Note: the PDK is modified. The flow below ran on ASAP7 with modified .lib files, in which the cells' delays, pin capacitances and power were randomly rescaled. The results are therefore not those of the original ASAP7. The other PDK files (.lef, .gds, wire RC) are unchanged.

$ cat src/rtl/program_loader.sv
// program_loader: encodes decoded RV32I instruction fields into machine words
// and writes them to consecutive program-memory addresses starting at 0.
module program_loader #(
  parameter int INSTRUCTION_WIDTH     = 32,
  parameter int PROGRAM_ADDRESS_WIDTH = 6
) (
  input  logic                             clk,
  input  logic                             reset,
  input  logic                             start,
  input  logic                             finish,
  input  logic                             in_valid,
  output logic                             in_ready,
  input  logic [2:0]                       in_fmt,
  input  logic [6:0]                       in_opcode,
  input  logic [4:0]                       in_rd,
  input  logic [4:0]                       in_rs1,
  input  logic [4:0]                       in_rs2,
  input  logic [2:0]                       in_funct3,
  input  logic [6:0]                       in_funct7,
  input  logic [31:0]                      in_imm,
  output logic                             mem_we,
  output logic [PROGRAM_ADDRESS_WIDTH-1:0] mem_addr,
  output logic [INSTRUCTION_WIDTH-1:0]     mem_wdata,
  output logic [PROGRAM_ADDRESS_WIDTH:0]   count,
  output logic                             full,
  output logic                             done,
  output logic                             err_fmt,
  output logic                             err_align
);

  localparam int AW = PROGRAM_ADDRESS_WIDTH;
  // count value when every memory slot holds a word, and the one just before
  localparam logic [AW:0] CNT_FULL = {1'b1, {AW{1'b0}}};
  localparam logic [AW:0] CNT_LAST = {1'b0, {AW{1'b1}}};

  localparam logic [2:0] R_TYPE   = 3'd0;
  localparam logic [2:0] I_TYPE   = 3'd1;
  localparam logic [2:0] S_TYPE   = 3'd2;
  localparam logic [2:0] B_TYPE   = 3'd3;
  localparam logic [2:0] U_TYPE   = 3'd4;
  localparam logic [2:0] J_TYPE   = 3'd5;
  localparam logic [2:0] SYS_TYPE = 3'd6;
  localparam logic [2:0] BAD_TYPE = 3'd7;

  typedef enum logic [1:0] {S_IDLE, S_LOAD, S_FULL} state_t;

  // registered write stage: one entry, sits between accept and memory
  typedef struct packed {
    logic                         we;
    logic [AW-1:0]                addr;
    logic [INSTRUCTION_WIDTH-1:0] data;
  } wr_t;

  state_t                 state, state_nxt;
  wr_t                    wr_q;
  logic [AW:0]            cnt;
  logic [AW-1:0]          wptr;
  logic [31:0]            word;
  logic                   accept, bad_fmt, bad_align, commit;

  assign full     = (cnt == CNT_FULL);
  assign count    = cnt;
  // start beats finish, and both beat a new accept
  assign in_ready = (state == S_LOAD) && !full && !start && !finish;
  assign accept   = in_valid && in_ready;

  // malformed requests complete the handshake but never reach memory
  assign bad_fmt   = (in_fmt == BAD_TYPE);
  assign bad_align = ((in_fmt == B_TYPE) || (in_fmt == J_TYPE)) && in_imm[0];
  assign commit    = accept && !bad_fmt && !bad_align;

  assign mem_we    = wr_q.we;
  assign mem_addr  = wr_q.addr;
  assign mem_wdata = wr_q.data;

  // field packing for each instruction layout
  always_comb begin
    word = '0;
    case (in_fmt)
      R_TYPE:           word = {in_funct7, in_rs2, in_rs1, in_funct3, in_rd, in_opcode};
      I_TYPE, SYS_TYPE: word = {in_imm[11:0], in_rs1, in_funct3, in_rd, in_opcode};
      S_TYPE:           word = {in_imm[11:5], in_rs2, in_rs1, in_funct3, in_imm[4:0], in_opcode};
      B_TYPE:           word = {in_imm[12], in_imm[10:5], in_rs2, in_rs1, in_funct3,
                                in_imm[4:1], in_imm[11], in_opcode};
      U_TYPE:           word = {in_imm[31:12], in_rd, in_opcode};
      J_TYPE:           word = {in_imm[20], in_imm[10:1], in_imm[11], in_imm[19:12],
                                in_rd, in_opcode};
      default:          word = '0;
    endcase
  end

  // session control: start always restarts a load, finish closes it
  always_comb begin
    state_nxt = state;
    case (state)
      S_IDLE: if (start) state_nxt = S_LOAD;
      S_LOAD: begin
        if (start)                             state_nxt = S_LOAD;
        else if (finish)                       state_nxt = S_IDLE;
        else if (commit && (cnt == CNT_LAST))  state_nxt = S_FULL;
      end
      S_FULL: begin
        if (start)       state_nxt = S_LOAD;
        else if (finish) state_nxt = S_IDLE;
      end
      default: state_nxt = S_IDLE;
    endcase
  end

  // state register and end-of-session pulse
  always_ff @(posedge clk) begin
    if (reset) begin
      state <= S_IDLE;
      done  <= 1'b0;
    end else begin
      state <= state_nxt;
      done  <= finish && !start && (state != S_IDLE);
    end
  end

  // write stage: an accepted word is presented to memory the following cycle
  always_ff @(posedge clk) begin
    if (reset) begin
      wr_q <= '0;
    end else begin
      wr_q.we <= commit;
      if (commit) begin
        wr_q.addr <= wptr;
        wr_q.data <= word;
      end
    end
  end

  // pointer, word count and sticky error flags
  always_ff @(posedge clk) begin
    if (reset) begin
      cnt       <= '0;
      wptr      <= '0;
      err_fmt   <= 1'b0;
      err_align <= 1'b0;
    end else if (start) begin
      cnt       <= '0;
      wptr      <= '0;
      err_fmt   <= 1'b0;
      err_align <= 1'b0;
    end else begin
      if (commit) begin
        cnt  <= cnt + 1'b1;
        wptr <= wptr + 1'b1;
      end
      if (accept && bad_fmt)   err_fmt   <= 1'b1;
      if (accept && bad_align) err_align <= 1'b1;
    end
  end

endmodule

$ cat config.mk
export PLATFORM = asap7
export DESIGN_NAME = program_loader
export DESIGN_NICKNAME = d
export VERILOG_FILES = /design/src/rtl/program_loader.sv
export SDC_FILE = /design/constraint.sdc
export NUM_CORES = 1
export LEC_CHECK = 0
export BC_NLDM_LIB_FILES = /design/modified/asap7sc7p5t_AO_RVT_FF_nldm_211120.lib /design/modified/asap7sc7p5t_INVBUF_RVT_FF_nldm_220122.lib /design/modified/asap7sc7p5t_OA_RVT_FF_nldm_211120.lib /design/modified/asap7sc7p5t_SIMPLE_RVT_FF_nldm_211120.lib /design/modified/asap7sc7p5t_SEQ_RVT_FF_nldm_220123.lib
export BUFFER_PORTS_ARGS = -buffer_cell BUFx4_ASAP7_75t_R
export CORE_UTILIZATION = 50
export CORNER = BC
export DETAILED_ROUTE_END_ITERATION = 7
export GPL_ROUTABILITY_DRIVEN = 0
export PLACE_DENSITY = 0.86
export SYNTH_ARGS = -nofsm -noshare
export SYNTH_HDL_FRONTEND = slang
export SYNTH_SLANG_ARGS = --single-unit
$ cat constraint.sdc
# times in ps, capacitances in fF
create_clock -name clk -period 530 [get_ports clk]
set_clock_uncertainty 20 [all_clocks]
set_input_delay 79.5 -clock clk [delete_from_list [all_inputs] [get_ports clk]]
set_output_delay 79.5 -clock clk [all_outputs]
set_load 5 [all_outputs]
$ cat asap7_excerpts/config.mk
# From asap7/config.mk (excerpt)
# A value set with ?= is a default, which the design's own settings replace.
export DONT_USE_CELLS          = *x1p*_ASAP7* *xp*_ASAP7*
export DONT_USE_CELLS          += SDF* ICG*
export MIN_ROUTING_LAYER       ?= M2
export MIN_CLK_ROUTING_LAYER   ?= M4
export MAX_ROUTING_LAYER       ?= M7
$ cat asap7_excerpts/tech.lef
# From asap7/lef/asap7_tech_1x_201209.lef (excerpt)
LAYER M1
  TYPE ROUTING ;
  DIRECTION VERTICAL ;
  PITCH 0.036 ;
  WIDTH 0.018 ;
END M1
LAYER M2
  TYPE ROUTING ;
  DIRECTION HORIZONTAL ;
  WIDTH 0.018 ;
  PITCH 0.045 0.036 ;
END M2
LAYER M3
  TYPE ROUTING ;
  DIRECTION VERTICAL ;
  PITCH 0.036 ;
  WIDTH 0.018 ;
END M3
LAYER M4
  TYPE ROUTING ;
  DIRECTION HORIZONTAL ;
  PITCH 0.048 ;
  WIDTH 0.024 ;
END M4
LAYER M5
  TYPE ROUTING ;
  DIRECTION VERTICAL ;
  PITCH 0.048 ;
  WIDTH 0.024 ;
END M5
LAYER M6
  TYPE ROUTING ;
  DIRECTION HORIZONTAL ;
  PITCH 0.064 ;
  WIDTH 0.032 ;
END M6
LAYER M7
  TYPE ROUTING ;
  DIRECTION VERTICAL ;
  PITCH 0.064 ;
  WIDTH 0.032 ;
  TYPE ROUTING ;
  DIRECTION VERTICAL ;
END M7
# From asap7/lef/asap7sc7p5t_28_R_1x_220121a.lef (excerpt)
SITE asap7sc7p5t
  CLASS CORE ;
  SIZE 0.054 BY 0.270 ;
END asap7sc7p5t
$ cat asap7_excerpts/setRC.tcl
# From asap7/setRC.tcl (excerpt)
# Resistance in kohm and capacitance in fF, per um of wire. Final timing uses extracted values instead.
set_layer_rc -layer M2 -resistance 4.62311E-02 -capacitance 1.84542E-01
set_layer_rc -layer M3 -resistance 3.63251E-02 -capacitance 1.53955E-01
set_layer_rc -layer M4 -resistance 2.03083E-02 -capacitance 1.89434E-01
set_layer_rc -layer M5 -resistance 1.93005E-02 -capacitance 1.71593E-01
set_layer_rc -layer M6 -resistance 1.18619E-02 -capacitance 1.76146E-01
set_layer_rc -layer M7 -resistance 1.25311E-02 -capacitance 1.47030E-01
set_wire_rc -signal -resistance 3.23151E-02 -capacitance 1.73323E-01
set_wire_rc -clock -resistance 5.13971E-02 -capacitance 1.44549E-01
$ cat asap7_excerpts/modified/cells.lib
/* Modified .lib (not the original ASAP7 values) */
/* Excerpt of the modified library that the flow read. Cells: for some kinds of gate, the type with
   the most instances after synthesis (run 1). Some cells of the worst setup path after layout (run
   1) are included. Some of that path's arcs have their delay table, with only the index points near
   the path's slews and loads. Where several tables fit an arc's edges, the slowest sets its delay;
   tables that set no delay on this path are left out. Further tables are examples, with their first
   few index points only. All files have the units and conditions of the first. Everything else is
   left out. */
/* /design/modified/asap7sc7p5t_AO_RVT_FF_nldm_211120.lib (modified) */
library (asap7sc7p5t_AO_RVT_FF_nldm_211120) {
  delay_model : table_lookup;
  capacitive_load_unit (1,ff);
  leakage_power_unit : "1pW";
  time_unit : "1ps";
  voltage_unit : "1V";
  nom_voltage : 0.77;
  lu_table_template (delay_template_7x7_x1) {
    variable_1 : input_net_transition;
    variable_2 : total_output_net_capacitance;
  }
  cell (AO21x1_ASAP7_75t_R) {
    area : 0.08748;
    leakage_power () {
      value : 126.303;
    }
    pin (Y) {
      direction : output;
      function : "(A1 * A2) + (B)";
      timing () {
        related_pin : "A1";
        timing_sense : positive_unate;
        timing_type : combinational;
        cell_rise (delay_template_7x7_x1) {
          index_1 ("5, 10, 20");
          index_2 ("0.72, 1.44");
          values ( \
            "11.4441, 13.5553", \
            "12.259, 14.3736", \
            "13.6081, 15.7615" \
          );
        }
      }
    }
    pin (A1) {
      direction : input;
      capacitance : 0.663409;
    }
    pin (A2) {
      direction : input;
      capacitance : 0.678565;
    }
    pin (B) {
      direction : input;
      capacitance : 0.678875;
    }
  }
}
/* /design/modified/asap7sc7p5t_INVBUF_RVT_FF_nldm_220122.lib (modified) */
library (asap7sc7p5t_INVBUF_RVT_FF_nldm_211120) {
  lu_table_template (delay_template_7x7_x1) {
    variable_1 : input_net_transition;
    variable_2 : total_output_net_capacitance;
  }
  power_lut_template (power_template_7x7_x1) {
    variable_1 : input_transition_time;
    variable_2 : total_output_net_capacitance;
  }
  cell (BUFx2_ASAP7_75t_R) {
    area : 0.0729;
    leakage_power () {
      value : 107.853;
    }
    pin (Y) {
      direction : output;
      function : "A";
    }
    pin (A) {
      direction : input;
      capacitance : 0.721303;
    }
  }
  cell (BUFx4_ASAP7_75t_R) {
    area : 0.10206;
    pin (Y) {
      direction : output;
      function : "A";
      timing () {
        related_pin : "A";
        timing_sense : positive_unate;
        timing_type : combinational;
        cell_fall (delay_template_7x7_x1) {
          index_1 ("5, 10, 20");
          index_2 ("11.52, 23.04");
          values ( \
            "27.0597, 34.833", \
            "28.7061, 36.4917", \
            "32.3302, 40.0857" \
          );
        }
      }
    }
    pin (A) {
      direction : input;
      capacitance : 0.727457;
    }
  }
  cell (INVx1_ASAP7_75t_R) {
    area : 0.04374;
    leakage_power () {
      value : 48.9243;
    }
    pin (Y) {
      direction : output;
      function : "!A";
      timing () {
        related_pin : "A";
        timing_sense : negative_unate;
        timing_type : combinational;
        cell_rise (delay_template_7x7_x1) {
          index_1 ("5, 10, 20");
          index_2 ("0.72, 1.44");
          values ( \
            "3.75808, 5.18704", \
            "4.82754, 6.40386", \
            "6.34103, 8.43486" \
          );
        }
      }
      internal_power () {
        related_pin : "A";
        rise_power (power_template_7x7_x1) {
          index_1 ("5, 10");
          index_2 ("0.72, 1.44");
          values ( \
            "0.176409, 0.181685", \
            "0.169851, 0.173027" \
          );
        }
      }
    }
    pin (A) {
      direction : input;
      capacitance : 0.799948;
    }
  }
}
/* /design/modified/asap7sc7p5t_OA_RVT_FF_nldm_211120.lib (modified) */
library (asap7sc7p5t_OA_RVT_FF_nldm_211120) {
  lu_table_template (delay_template_7x7_x1) {
    variable_1 : input_net_transition;
    variable_2 : total_output_net_capacitance;
  }
  power_lut_template (power_template_7x7_x1) {
    variable_1 : input_transition_time;
    variable_2 : total_output_net_capacitance;
  }
  cell (OA211x2_ASAP7_75t_R) {
    area : 0.11664;
    leakage_power () {
      value : 140.634;
    }
    pin (Y) {
      direction : output;
      function : "(A1 * B * C) + (A2 * B * C)";
      timing () {
        related_pin : "B";
        timing_sense : positive_unate;
        timing_type : combinational;
        when : "(A1 * A2 * C)";
        cell_fall (delay_template_7x7_x1) {
          index_1 ("5, 10");
          index_2 ("1.44, 2.88");
          values ( \
            "19.1782, 21.3374", \
            "20.3659, 22.5226" \
          );
        }
      }
      internal_power () {
        related_pin : "C";
        when : "(!A1 * A2 * B)";
        rise_power (power_template_7x7_x1) {
          index_1 ("5, 10, 20");
          index_2 ("1.44, 2.88");
          values ( \
            "0.35555, 0.364845", \
            "0.352253, 0.361233", \
            "0.348161, 0.355747" \
          );
        }
      }
    }
    pin (A1) {
      direction : input;
      capacitance : 0.725162;
    }
    pin (A2) {
      direction : input;
      capacitance : 0.764361;
    }
    pin (B) {
      direction : input;
      capacitance : 0.585603;
    }
    pin (C) {
      direction : input;
      capacitance : 0.59933;
    }
  }
}
/* /design/modified/asap7sc7p5t_SIMPLE_RVT_FF_nldm_211120.lib (modified) */
library (asap7sc7p5t_SIMPLE_RVT_FF_nldm_250407) {
  lu_table_template (delay_template_7x7) {
    variable_1 : input_net_transition;
    variable_2 : total_output_net_capacitance;
  }
  cell (AND2x2_ASAP7_75t_R) {
    area : 0.08748;
    pin (Y) {
      direction : output;
      function : "(A * B)";
      timing () {
        related_pin : "B";
        timing_sense : positive_unate;
        timing_type : combinational;
        cell_fall (delay_template_7x7) {
          index_1 ("5, 10, 20");
          index_2 ("1.44, 2.88, 5.76");
          values ( \
            "11.4221, 13.2615, 16.3943", \
            "12.7686, 14.6082, 17.7438", \
            "15.3911, 17.2181, 20.3675" \
          );
        }
      }
    }
    pin (A) {
      direction : input;
      capacitance : 0.593803;
    }
    pin (B) {
      direction : input;
      capacitance : 0.605862;
    }
  }
  cell (AND3x1_ASAP7_75t_R) {
    area : 0.08748;
    cell_leakage_power : 85.1166;
    leakage_power () {
      value : 85.1166;
    }
    pin (Y) {
      direction : output;
      function : "(A * B * C)";
    }
    pin (A) {
      direction : input;
      capacitance : 0.685988;
    }
    pin (B) {
      direction : input;
      capacitance : 0.643069;
    }
    pin (C) {
      direction : input;
      capacitance : 0.677688;
    }
  }
  cell (MAJx2_ASAP7_75t_R) {
    area : 0.13122;
    cell_leakage_power : 103.259;
    leakage_power () {
      value : 103.259;
    }
    pin (Y) {
      direction : output;
      function : "(A * B) + (A * C) + (B * C)";
      timing () {
        related_pin : "B";
        timing_sense : positive_unate;
        timing_type : combinational;
        when : "(A * !C)";
        cell_fall (delay_template_7x7) {
          index_1 ("20, 40");
          index_2 ("1.44, 2.88");
          values ( \
            "26.1434, 28.798", \
            "31.7025, 34.4517" \
          );
        }
      }
    }
    pin (A) {
      direction : input;
      capacitance : 0.851515;
    }
    pin (B) {
      direction : input;
      capacitance : 1.6134;
    }
    pin (C) {
      direction : input;
      capacitance : 1.38941;
    }
  }
  cell (NAND2x1_ASAP7_75t_R) {
    area : 0.08748;
    cell_leakage_power : 56.9578;
    leakage_power () {
      value : 56.9578;
    }
    pin (Y) {
      direction : output;
      function : "(!A) + (!B)";
      timing () {
        related_pin : "A";
        timing_sense : negative_unate;
        timing_type : combinational;
        cell_rise (delay_template_7x7) {
          index_1 ("5, 10, 20");
          index_2 ("0.72, 1.44, 2.88");
          values ( \
            "8.06514, 10.1475, 14.1953", \
            "9.76974, 11.8645, 15.9399", \
            "12.7861, 15.2785, 19.5146" \
          );
        }
      }
    }
    pin (A) {
      direction : input;
      capacitance : 1.13293;
    }
    pin (B) {
      direction : input;
      capacitance : 1.13458;
    }
  }
  cell (NOR2x1_ASAP7_75t_R) {
    area : 0.08748;
    cell_leakage_power : 62.8459;
    leakage_power () {
      value : 62.8459;
    }
    pin (Y) {
      direction : output;
      function : "(!A * !B)";
      timing () {
        related_pin : "A";
        timing_sense : negative_unate;
        timing_type : combinational;
        cell_rise (delay_template_7x7) {
          index_1 ("5, 10");
          index_2 ("0.72, 1.44, 2.88");
          values ( \
            "6.10934, 7.81028, 11.1371", \
            "7.20671, 8.96194, 12.3054" \
          );
        }
      }
    }
    pin (A) {
      direction : input;
      capacitance : 1.20928;
    }
    pin (B) {
      direction : input;
      capacitance : 1.22565;
    }
  }
  cell (OR3x1_ASAP7_75t_R) {
    area : 0.08748;
    cell_leakage_power : 53.877;
    leakage_power () {
      value : 53.877;
    }
    pin (Y) {
      direction : output;
      function : "(A) + (B) + (C)";
      timing () {
        related_pin : "A";
        timing_sense : positive_unate;
        timing_type : combinational;
        cell_fall (delay_template_7x7) {
          index_1 ("80, 160, 320");
          index_2 ("0.72, 1.44, 2.88");
          values ( \
            "26.1932, 28.3204, 31.7969", \
            "34.1315, 36.4214, 40.0449", \
            "46.8906, 49.3517, 53.3083" \
          );
        }
      }
    }
    pin (A) {
      direction : input;
      capacitance : 0.732138;
    }
    pin (B) {
      direction : input;
      capacitance : 0.686769;
    }
    pin (C) {
      direction : input;
      capacitance : 0.72382;
    }
  }
  cell (XNOR2x2_ASAP7_75t_R) {
    area : 0.16038;
    cell_leakage_power : 131.21;
    leakage_power () {
      value : 131.21;
    }
    pin (Y) {
      direction : output;
      function : "(A * B) + (!A * !B)";
      timing () {
        related_pin : "A";
        timing_sense : non_unate;
        timing_type : combinational;
        cell_rise (delay_template_7x7) {
          index_1 ("5, 10");
          index_2 ("1.44, 2.88");
          values ( \
            "18.2471, 20.2424", \
            "19.2638, 21.2639" \
          );
        }
      }
    }
    pin (A) {
      direction : input;
      capacitance : 1.52596;
    }
    pin (B) {
      direction : input;
      capacitance : 1.43022;
    }
  }
}
/* /design/modified/asap7sc7p5t_SEQ_RVT_FF_nldm_220123.lib (modified) */
library (asap7sc7p5t_SEQ_RVT_FF_nldm_220123) {
  lu_table_template (delay_template_7x7) {
    variable_1 : input_net_transition;
    variable_2 : total_output_net_capacitance;
  }
  power_lut_template (passive_power_template_7x1) {
    variable_1 : input_transition_time;
  }
  cell (DFFHQNx1_ASAP7_75t_R) {
    area : 0.2916;
    leakage_power () {
      value : 236.596;
    }
    pin (QN) {
      direction : output;
      function : "IQN";
      timing () {
        related_pin : "CLK";
        timing_sense : non_unate;
        timing_type : rising_edge;
        cell_rise (delay_template_7x7) {
          index_1 ("5, 10, 20");
          index_2 ("0.72, 1.44, 2.88");
          values ( \
            "25.9913, 28.5564, 32.7503", \
            "27.2024, 29.7369, 33.9356", \
            "29.1766, 31.7433, 35.9364" \
          );
        }
      }
    }
    pin (CLK) {
      direction : input;
      capacitance : 0.668173;
      internal_power () {
        when : "(!D * !QN)";
        fall_power (passive_power_template_7x1) {
          index_1 ("5, 10, 20");
          values ( \
            "1.1241, 1.11503, 1.10696" \
          );
        }
      }
    }
    pin (D) {
      direction : input;
      capacitance : 0.795328;
    }
    ff (IQN,IQNN) {
      clocked_on : "CLK";
      next_state : "!D";
    }
  }
}
Results with the modified .lib:
### Cells and area after synthesis (run 1), for the excerpt's cell types

Instances and area:

| cell type | count | area of all instances (µm²) |
|---|---|---|
| INVx1 | 70 | 3.062 |
| DFFHQNx1 | 57 | 16.621 |
| OA211x2 | 51 | 5.949 |
| AO21x1 | 28 | 2.449 |
| NAND2x1 | 21 | 1.837 |
| BUFx2 | 17 | 1.239 |
| OR3x1 | 12 | 1.050 |
| AND3x1 | 9 | 0.787 |
| AND2x2 | 7 | 0.612 |
| NOR2x1 | 5 | 0.437 |
| XNOR2x2 | 1 | 0.160 |
| MAJx2 | 1 | 0.131 |
| types not in the excerpt (15) | 78 | 9.506 |
| total | 357 | 43.842 |

### Slew, load and delay along the final worst setup path (run 1)

With extracted wires. A load is pins plus wire; the timer also models wire resistance, so a delay can differ from the table's value at that load.

| start of the path | value |
|---|---|
| kind | input-to-reg |
| arrival at the input port | 79.5 ps |

Arc by arc:

| cell type | arc | transitions | wire delay to the input (ps) | input slew (ps) | load (fF) | cell delay (ps) |
|---|---|---|---|---|---|---|
| BUFx4 | A -> Y | fall -> fall | 0.1 | 0.2 | 21.04 | 28.6 |
| MAJx2 | B -> Y | fall -> fall | 3.4 | 39.1 | 0.74 | 30.1 |
| AND2x2 | B -> Y | fall -> fall | 0.1 | 7.8 | 2.43 | 13.3 |
| OR3x1 | C -> Y | fall -> fall | 0.2 | 8.3 | 13.12 | 38.2 |
| BUFx3 | A -> Y | fall -> fall | 2.0 | 59.6 | 49.11 | 52.2 |
| OR3x1 | A -> Y | fall -> fall | 27.0 | 128.1 | 0.73 | 31.0 |
| OA211x2 | B -> Y | fall -> fall | 0.1 | 8.7 | 0.83 | 19.1 |

| at the end point | value |
|---|---|
| data arrival time | 325.0 ps |
| required time | 559.8 ps |
| setup slack | 234.9 ps |

Results with the modified .lib:
==> flow_summary.yaml, run 1 <==
global_route:
  grt_max_degree: 46
  grt_pass1_vias: 3642
  track_usage: 0.09771
  overflow: 0
  grt_pass1_wl_um: 1615
place:
  dp_cells: 522
  dp.final_hpwl_um: 739.9
  portBuffers: 122
sta:
  setup_viol: 0
  fin_crit_sh: 0.5568
  finalHoldViolations: 0
  max_freq_mhz: 3388
  maxSlewHeadroom: 0.2850
  fin_tns_setup_ps: 0
  final-max-slew-violation-count: 0
  tightest_slew_ps: 228.8
  period_needed_ps: 295.1
  rsz0062_at_grt: "false"
die:
  die_height_um: 11.36
  placementRows: 34
  die_x_um: 11.36
  boundaryPins: 123
  initial_core_util: 0.5142
  die_area_sq_um: 129.1
  coreArea_sq_um: 85.26
drt:
  drt_pass1_iterations: 4
  drcViolationCount: 0
  dr.first_iter.drc_count: 181
  wl_per_cell_um: 1.892
  wirelength_um: 1018
  ant_nets: 0
  viasPerCell: 6.948
  num_vias: 3738
job:
  cap_viol_max_count: 0
critical_path:
  endpoint_kind: "flip-flop"
  critical_path_arrival_ps: 325
  critPathLaunchType: "input pin"
  crit_required_ps: 560
  critical_path.max_fanout: 45
  worstSetupPathType: "in -> reg"
clocking:
  ctsResizeCount: 0
  cts_setup_buffers: 0
  insertion_delay_ps: 54
  cts.sinks: 57
  clkTransAtPathRegs_ps: 31
  cts.path.max_buffers: 2
  cts.hold.buffers_added: 0
  cts_buffers: 9
  htreeDepth: 3
  cts_tree: "done"
  cts_root_buf: "BUFx2"
yosys:
  syn_area_sq_um: 43.84
  synth_seq_area_share: 0.3791
  syn_avg_cell_area_sq_um: 0.1228
  postSynthCellCount: 357
  yosys_warnings: 1
  yosysUniqueCellTypes: 27
  synth-seq-cells: 57
  synth_nets: 429
power_and_ir_drop:
  p_leak_nw: 51.15
  p_per_area_mw_per_mm2: 8810
  peakVddDrop_mv: 2.117
layout:
  num_antenna_cells: 0
  syn_to_final_growth_pct: 34.25
  final_cell_mix: "122 x BUFx4, 70 x INVx1, 57 x DFFHQNx1, 51 x OA211x2, 28 x AO21x1"
  post_route_cells_drive_above_1_share: 0.4617
  fin_cells: 538
  final_common_cell: "BUFx4"
  num-nets-final: 537
worst_hold_path:
  worstHoldPathType: "reg -> reg"
status:
  status: "finished clean"
-- kinds of logic (layout without fill, tap and decap cells) --
kind of cell / after synthesis / in the layout / synth area share
compound gates: 131 / 131 / 0.3409
xor+xnor: 1 / 1 / 0.003658
fa+ha+maj: 1 / 1 / 0.002993
buf+inv: 97 / 210 / 0.1240
flops: 57 / 57 / 0.3791
simple gates: 70 / 70 / 0.1493
-- where the power goes --
group | switching [mW] | leakage, nW | internal [mW]
registers | 0.00132 | 14.7 | 0.254
clock network | 0.0918 | 2.69 | 0.105
logic | 0.0288 | 33.7 | 0.0379
-- registers in the layout, summed over array words and instances, names as in the netlist --
signal	count
mem_wdata	32
err_align	1
count	7
wptr	6
err_fmt	1
mem_we	1
done	1
mem_addr	6
state	2
-- Yosys cell counts --
| cell type | number | area share |
|---|---|---|
| NOR2x1 | 5 | 0.010 |
| AO32x1 | 3 | 0.0080 |
| OAI21x1 | 9 | 0.024 |
| AND5x2 | 1 | 0.0067 |
| NAND2x1 | 21 | 0.042 |
| AND4x1 | 2 | 0.0047 |
| OA21x2 | 10 | 0.023 |
| AO22x1 | 1 | 0.0030 |
| AND3x1 | 9 | 0.018 |
| BUFx2 | 17 | 0.028 |
| INVx2 | 1 | 0.0013 |
| BUFx3 | 4 | 0.0080 |
| OA211x2 | 51 | 0.14 |
| OR4x1 | 4 | 0.0093 |
| INVx1 | 70 | 0.070 |
| XNOR2x2 | 1 | 0.0037 |
| BUFx6f | 5 | 0.017 |
| MAJx2 | 1 | 0.0030 |
| OR5x1 | 2 | 0.0053 |
| AO21x1 | 28 | 0.056 |
| AO221x1 | 21 | 0.070 |
| DFFHQNx1 | 57 | 0.38 |
| NOR3x1 | 1 | 0.0037 |
| OR2x2 | 6 | 0.012 |
| AND2x2 | 7 | 0.014 |
| AOI21x1 | 8 | 0.021 |
| OR3x1 | 12 | 0.024 |
-- layer usage --
metal,GRT usage,vias up,wire length [um],part of all wire
M1,-,1468,-,-
M2,0.2135,1894,349,0.34
M3,0.1781,284,445,0.44
M4,0.03801,92,119,0.12
M5,0.05265,0,103,0.10
M6,0,0,0,0
M7,0,-,0,0
-- stage by stage --
step	power (mW)	worst slack, ps	util	hold slack, ps	area, sq um
6_report	0.5186	234.9	0.6903	11.08	58.86
5_1_grt	0.5278	241.5	0.6903	12.15	58.86
4_1_cts	0.5187	246.0	0.6903	11.16	58.86
3_5_place_dp	0.3313	187.9	0.6573	9.934	56.05
3_3_place_gp	0.3309	190.2	0.6573	9.447	56.05
2_1_floorplan	0.3055	297.8	-	8.784	43.84
-- final cells by class --
cell class	count	area, sq um
fill	449	26.40
multi-input combinational	203	21.78
sequential	57	16.62
timing repair buffer	123	12.54
inverter	71	3.120
tap	68	1.983
clock buffer	12	1.968
clock inverter	4	0.8456
-- worst max-delay path, stage by stage --
cell	delay (ps)
BUFx4	29
MAJx2	30
AND2x2	13
OR3x1	38
BUFx3	52
OR3x1	31
OA211x2	19
-- final timing paths --
check                  end  startpoint  slack (ps)  depth (start not counted)
max          mem_wdata[28]   in_fmt[1]         235                          7
min              err_align   err_align          11                          1
max reg2reg    mem_addr[0]    count[0]         251                          5
min reg2reg      err_align   err_align          11                          1
Power figures use the tool's default switching activity.
==> inputs of run 2 (changes only) <==
Settings changed: CORE_UTILIZATION 50 to 46, PLACE_DENSITY 0.86 to 0.84.
Clock period 530 ps to 240 ps, I/O delays scaled along.
Results with the modified .lib:
==> run 2 against run 1 <==
  * Global-route usage decreased by 0.38 points
  * Hold slack got worse by 8.4 ps
  * Die area rose by 7.1%
  * Wire length up 5.0%
  * Critical path depth fell by 3
  * Final cell count grew 8.2%
  * Core utilization is 1.4 points lower
  * Flip-flop and latch count unchanged
  * Combinational power up 140%
  * Worst setup slack got worse by 230 ps
==> flow_summary.yaml, run 2 (same netlist as run 1, synthesis figures left out) <==
status:
  status: "finished clean"
critical_path:
  critical_path_arrival_ps: 177
  critPathLaunchType: "flip-flop"
  worstSetupPathType: "reg -> out"
  critical_path.max_fanout: 5
  endpoint_kind: "output port"
  crit_required_ps: 184
clocking:
  cts_tree: "done"
  htreeDepth: 3
  insertion_delay_ps: 54
  clkTransAtPathRegs_ps: 37
  cts.path.max_buffers: 2
  cts.sinks: 57
  cts_root_buf: "BUFx2"
  cts_buffers: 9
job:
  cap_viol_max_count: 0
power_and_ir_drop:
  peakVddDrop_mv: 9.389
  p_leak_nw: 54.71
  p_per_area_mw_per_mm2: 17790
  power_mw: 1.104
global_route:
  track_usage: 0.09392
  grt_pass1_vias: 3731
  overflow: 0
  grt_max_degree: 29
  grt_pass1_wl_um: 1690
layout:
  fillers: 485
  final_cell_mix: "122 x BUFx4, 70 x INVx1, 56 x DFFHQNx1, 51 x OA211x2, 40 x BUFx2"
  num_antenna_cells: 0
  multi_input_area_sq_um: 21.78
  largest_reg_flops: 32
  num-nets-final: 579
  final-seq-area_sq_um: 16.64
  fin_cells: 582
  final_common_cell: "BUFx4"
  stdcell_area_sq_um: 62.08
  syn_to_final_growth_pct: 41.60
  post_route_cells_drive_above_1_share: 0.5078
sta:
  fin_crit_sh: 0.9728
  hold_slack_ps: 2.631
  maxSlewHeadroom: 0.7076
  setup_viol: 0
  finalHoldViolations: 0
  fin_tns_setup_ps: 0
  rsz0062_at_grt: "false"
  period_needed_ps: 233.5
  tightest_slew_ps: 93.55
  max_freq_mhz: 4283
  final-max-slew-violation-count: 0
drt:
  wl_per_cell_um: 1.837
  ant_nets: 0
  num_vias: 3840
  viasPerCell: 6.598
  drcViolationCount: 0
  drt_pass1_iterations: 4
  dr.first_iter.drc_count: 104
  wirelength_um: 1069
die:
  boundaryPins: 123
  die_area_sq_um: 138.3
  initial_core_util: 0.4773
  placementRows: 35
  die_x_um: 11.76
  die_height_um: 11.76
  coreArea_sq_um: 91.85
place:
  dp_cells: 533
  dpl_cell_area_sq_um: 57.18
  dp.final_hpwl_um: 794.7
  portBuffers: 122
worst_hold_path:
  worstHoldPathType: "in -> reg"
==> run 2: layer usage <==
layer  up-vias  wire, um  global-route usage
M1        1552         -                   -
M2        1949       386              0.2053
M5           0        70             0.03873
M4          71       126             0.03771
M3         268       485              0.1794
M6           0         0                   0
M7           -         0                   0
==> run 2: what timing repair did <==
item | CTS | global route
endpoints found under the setup margin | 0 | 1
endpoints found under the hold margin | 16 | 7
hold buffers | 24 | 7
setup buffers | 0 | 2
resized for setup | 0 | 1
==> run 2: cell type report <==
class / instances / area share
Clock inverter: 5 / 0.01480
Timing Repair Buffer: 165 / 0.2586
Sequential cell: 57 / 0.2680
Inverter: 71 / 0.05026
Tap cell: 70 / 0.03288
Multi-Input combinational cell: 203 / 0.3509
Clock buffer: 11 / 0.02466
==> run 2: critical path, cell delays in order (launching register included) <==
cell and delay [ps]:
DFFHQNx1 40, AND3x1 18, AND5x2 30, NOR2x1 10, BUFx4 24
==> run 2: worst paths after layout <==
kind                                 start             to  slack, ps  cells past startpoint
worst max-delay path              count[2]       in_ready          7                      4
worst min-delay path            in_imm[17]  mem_wdata[17]          3                      3
worst max register to register    count[2]       state[1]         22                      7
worst min register to register     err_fmt        err_fmt         18                      2
==> run 2: where the power goes <==
group	total [mW]	switching (mW)	internal (mW)
sequential	0.564	0.00291	0.561
combinational	0.162	0.0683	0.0933
clock	0.379	0.199	0.180
total	1.10	0.270	0.834
==> run 2: through the flow <==
| stage | util | setup WS (ps) |
|---|---|---|
| CTS | 0.6683 | 2.243 |
| global route | 0.6759 | 0.05744 |
| detailed placement | 0.6225 | 13.38 |
| global placement | 0.6225 | 15.41 |
| finish | 0.6759 | 6.534 |
| floorplan | - | 45.76 |
==> inputs of run 3 (changes only) <==
Settings changed: CORE_MARGIN set to 2.5.
Results with the modified .lib:
==> run 3 against run 2 <==
  * Critical path depth is the same
  * Sequential power is essentially flat
  * Clock power shrank 32%
  * Via count grew 3.2%
  * First-iteration DRC count grew 36%
  * Sequential share of layout area grew 0.57 points
  * Combinational power is essentially flat
  * Register-to-register slack gained 6 ps
  * Cell area shrank 2.1%
==> flow_summary.yaml, run 3 (same netlist as run 1, synthesis figures left out) <==
status:
  status: "finished clean"
clocking:
  htreeDepth: 3
  cts_root_buf: "BUFx2"
  cts.path.max_buffers: 2
  insertion_delay_ps: 53
  cts.sinks: 57
  clkTransAtPathRegs_ps: 32
  cts_tree: "done"
  cts_buffers: 9
drt:
  wirelength_um: 1282
  dr.first_iter.drc_count: 141
  drcViolationCount: 0
  num_vias: 3962
  ant_nets: 0
  viasPerCell: 6.819
  wl_per_cell_um: 2.207
  drt_pass1_iterations: 4
power_and_ir_drop:
  peakVddDrop_mv: 5.248
  p_leak_nw: 53.29
  p_per_area_mw_per_mm2: 16190
  power_mw: 0.9845
global_route:
  grt_pass1_vias: 3621
  grt_pass1_wl_um: 1904
  overflow: 0
  grt_max_degree: 36
  track_usage: 0.06920
die:
  die_area_sq_um: 217.9
  die_height_um: 14.76
  boundaryPins: 123
  coreArea_sq_um: 91.85
  placementRows: 35
  die_x_um: 14.76
  initial_core_util: 0.4773
place:
  dp.final_hpwl_um: 985.5
  portBuffers: 122
  dpl_cell_area_sq_um: 57.10
critical_path:
  endpoint_kind: "output port"
  critical_path.max_fanout: 5
  critical_path_arrival_ps: 177
  worstSetupPathType: "reg -> out"
  crit_required_ps: 184
  critPathLaunchType: "flip-flop"
  r2r_cells: 6
worst_hold_path:
  worstHoldPathType: "in -> reg"
  holdPathStages: 3
layout:
  largest_reg_flops: 32
  multi_input_area_sq_um: 21.78
  final_cell_mix: "122 x BUFx4, 70 x INVx1, 56 x DFFHQNx1, 51 x OA211x2, 40 x BUFx2"
  final_util: 0.6619
  syn_to_final_growth_pct: 38.68
  final-seq-area_sq_um: 16.64
  post_route_cells_drive_above_1_share: 0.5068
  num-nets-final: 578
  stdcell_area_sq_um: 60.80
  fillers: 509
  num_antenna_cells: 0
  final_common_cell: "BUFx4"
sta:
  finalHoldViolations: 0
  rsz0062_at_grt: "false"
  setup_viol: 0
  max_freq_mhz: 4293
  final-max-slew-violation-count: 0
  fin_tns_setup_ps: 0
  maxSlewHeadroom: 0.7647
  fin_crit_sh: 0.9705
  period_needed_ps: 232.9
  tightest_slew_ps: 75.28
job:
  cap_viol_max_count: 0
run 3: cell types whose count changed in the layout (fill, tap and decap cells not counted), sizes merged:
cell     previous run  this run
INV                74        77
CKINVDC             2         0
BUF               176       174
run 3: what timing repair did:
action,CTS,global route
setup endpoints to repair,0,1
hold buffers,23,8
resized for setup,0,1
setup buffers,0,2
endpoints found under the hold margin,14,8
run 3: final timing paths:
| kind | start | end | slack [ps] |
|---|---|---|---|
| setup / recovery | count[2] | in_ready | 7 |
| hold reg to reg | err_fmt | err_fmt | 18 |
| setup reg to reg | count[2] | count[0] | 28 |
| hold / removal | in_imm[16] | mem_wdata[16] | 3 |
run 3: through the flow:
stage          hold WS (ps)  cells  worst slack [ps]
5_1_grt              0.1006    581             2.000
6_report              2.644    581             7.083
4_1_cts              0.4794    571             2.789
3_5_place_dp          10.21    532             19.90
2_1_floorplan         8.784    357             45.76
3_3_place_gp          9.790    532             22.24
run 3: metal layers:
| metal | routed length (um) | global-route usage | vias up | share of wire |
|---|---|---|---|---|
| M6 | 0 | 0 | 0 | 0 |
| M4 | 175 | 0.03569 | 76 | 0.14 |
| M2 | 433 | 0.1366 | 2075 | 0.34 |
| M3 | 569 | 0.1334 | 261 | 0.44 |
| M5 | 103 | 0.03355 | 0 | 0.080 |
| M7 | 0 | 0 | - | 0 |
| M1 | - | - | 1550 | - |
run 3: final cells by class:
| class | count | share of cell area |
|---|---|---|
| tap | 70 | 0.03357 |
| multi-input combinational | 203 | 0.3583 |
| inverter | 71 | 0.05132 |
| timing repair buffer | 164 | 0.2626 |
| clock inverter | 6 | 0.007914 |
| sequential | 57 | 0.2736 |
| clock buffer | 10 | 0.01271 |
run 3: where the power goes:
| part | internal (mW) | switching, mW |
|---|---|---|
| clock | 0.0767 | 0.183 |
| sequential | 0.560 | 0.00293 |
| combinational | 0.0932 | 0.0687 |
| total | 0.730 | 0.254 |
run 3: worst max-delay path, stage by stage, from the launching register on:
cell and delay, ps:
DFFHQNx1 39, AND3x1 17, AND5x2 30, NOR2x1 11, BUFx4 24
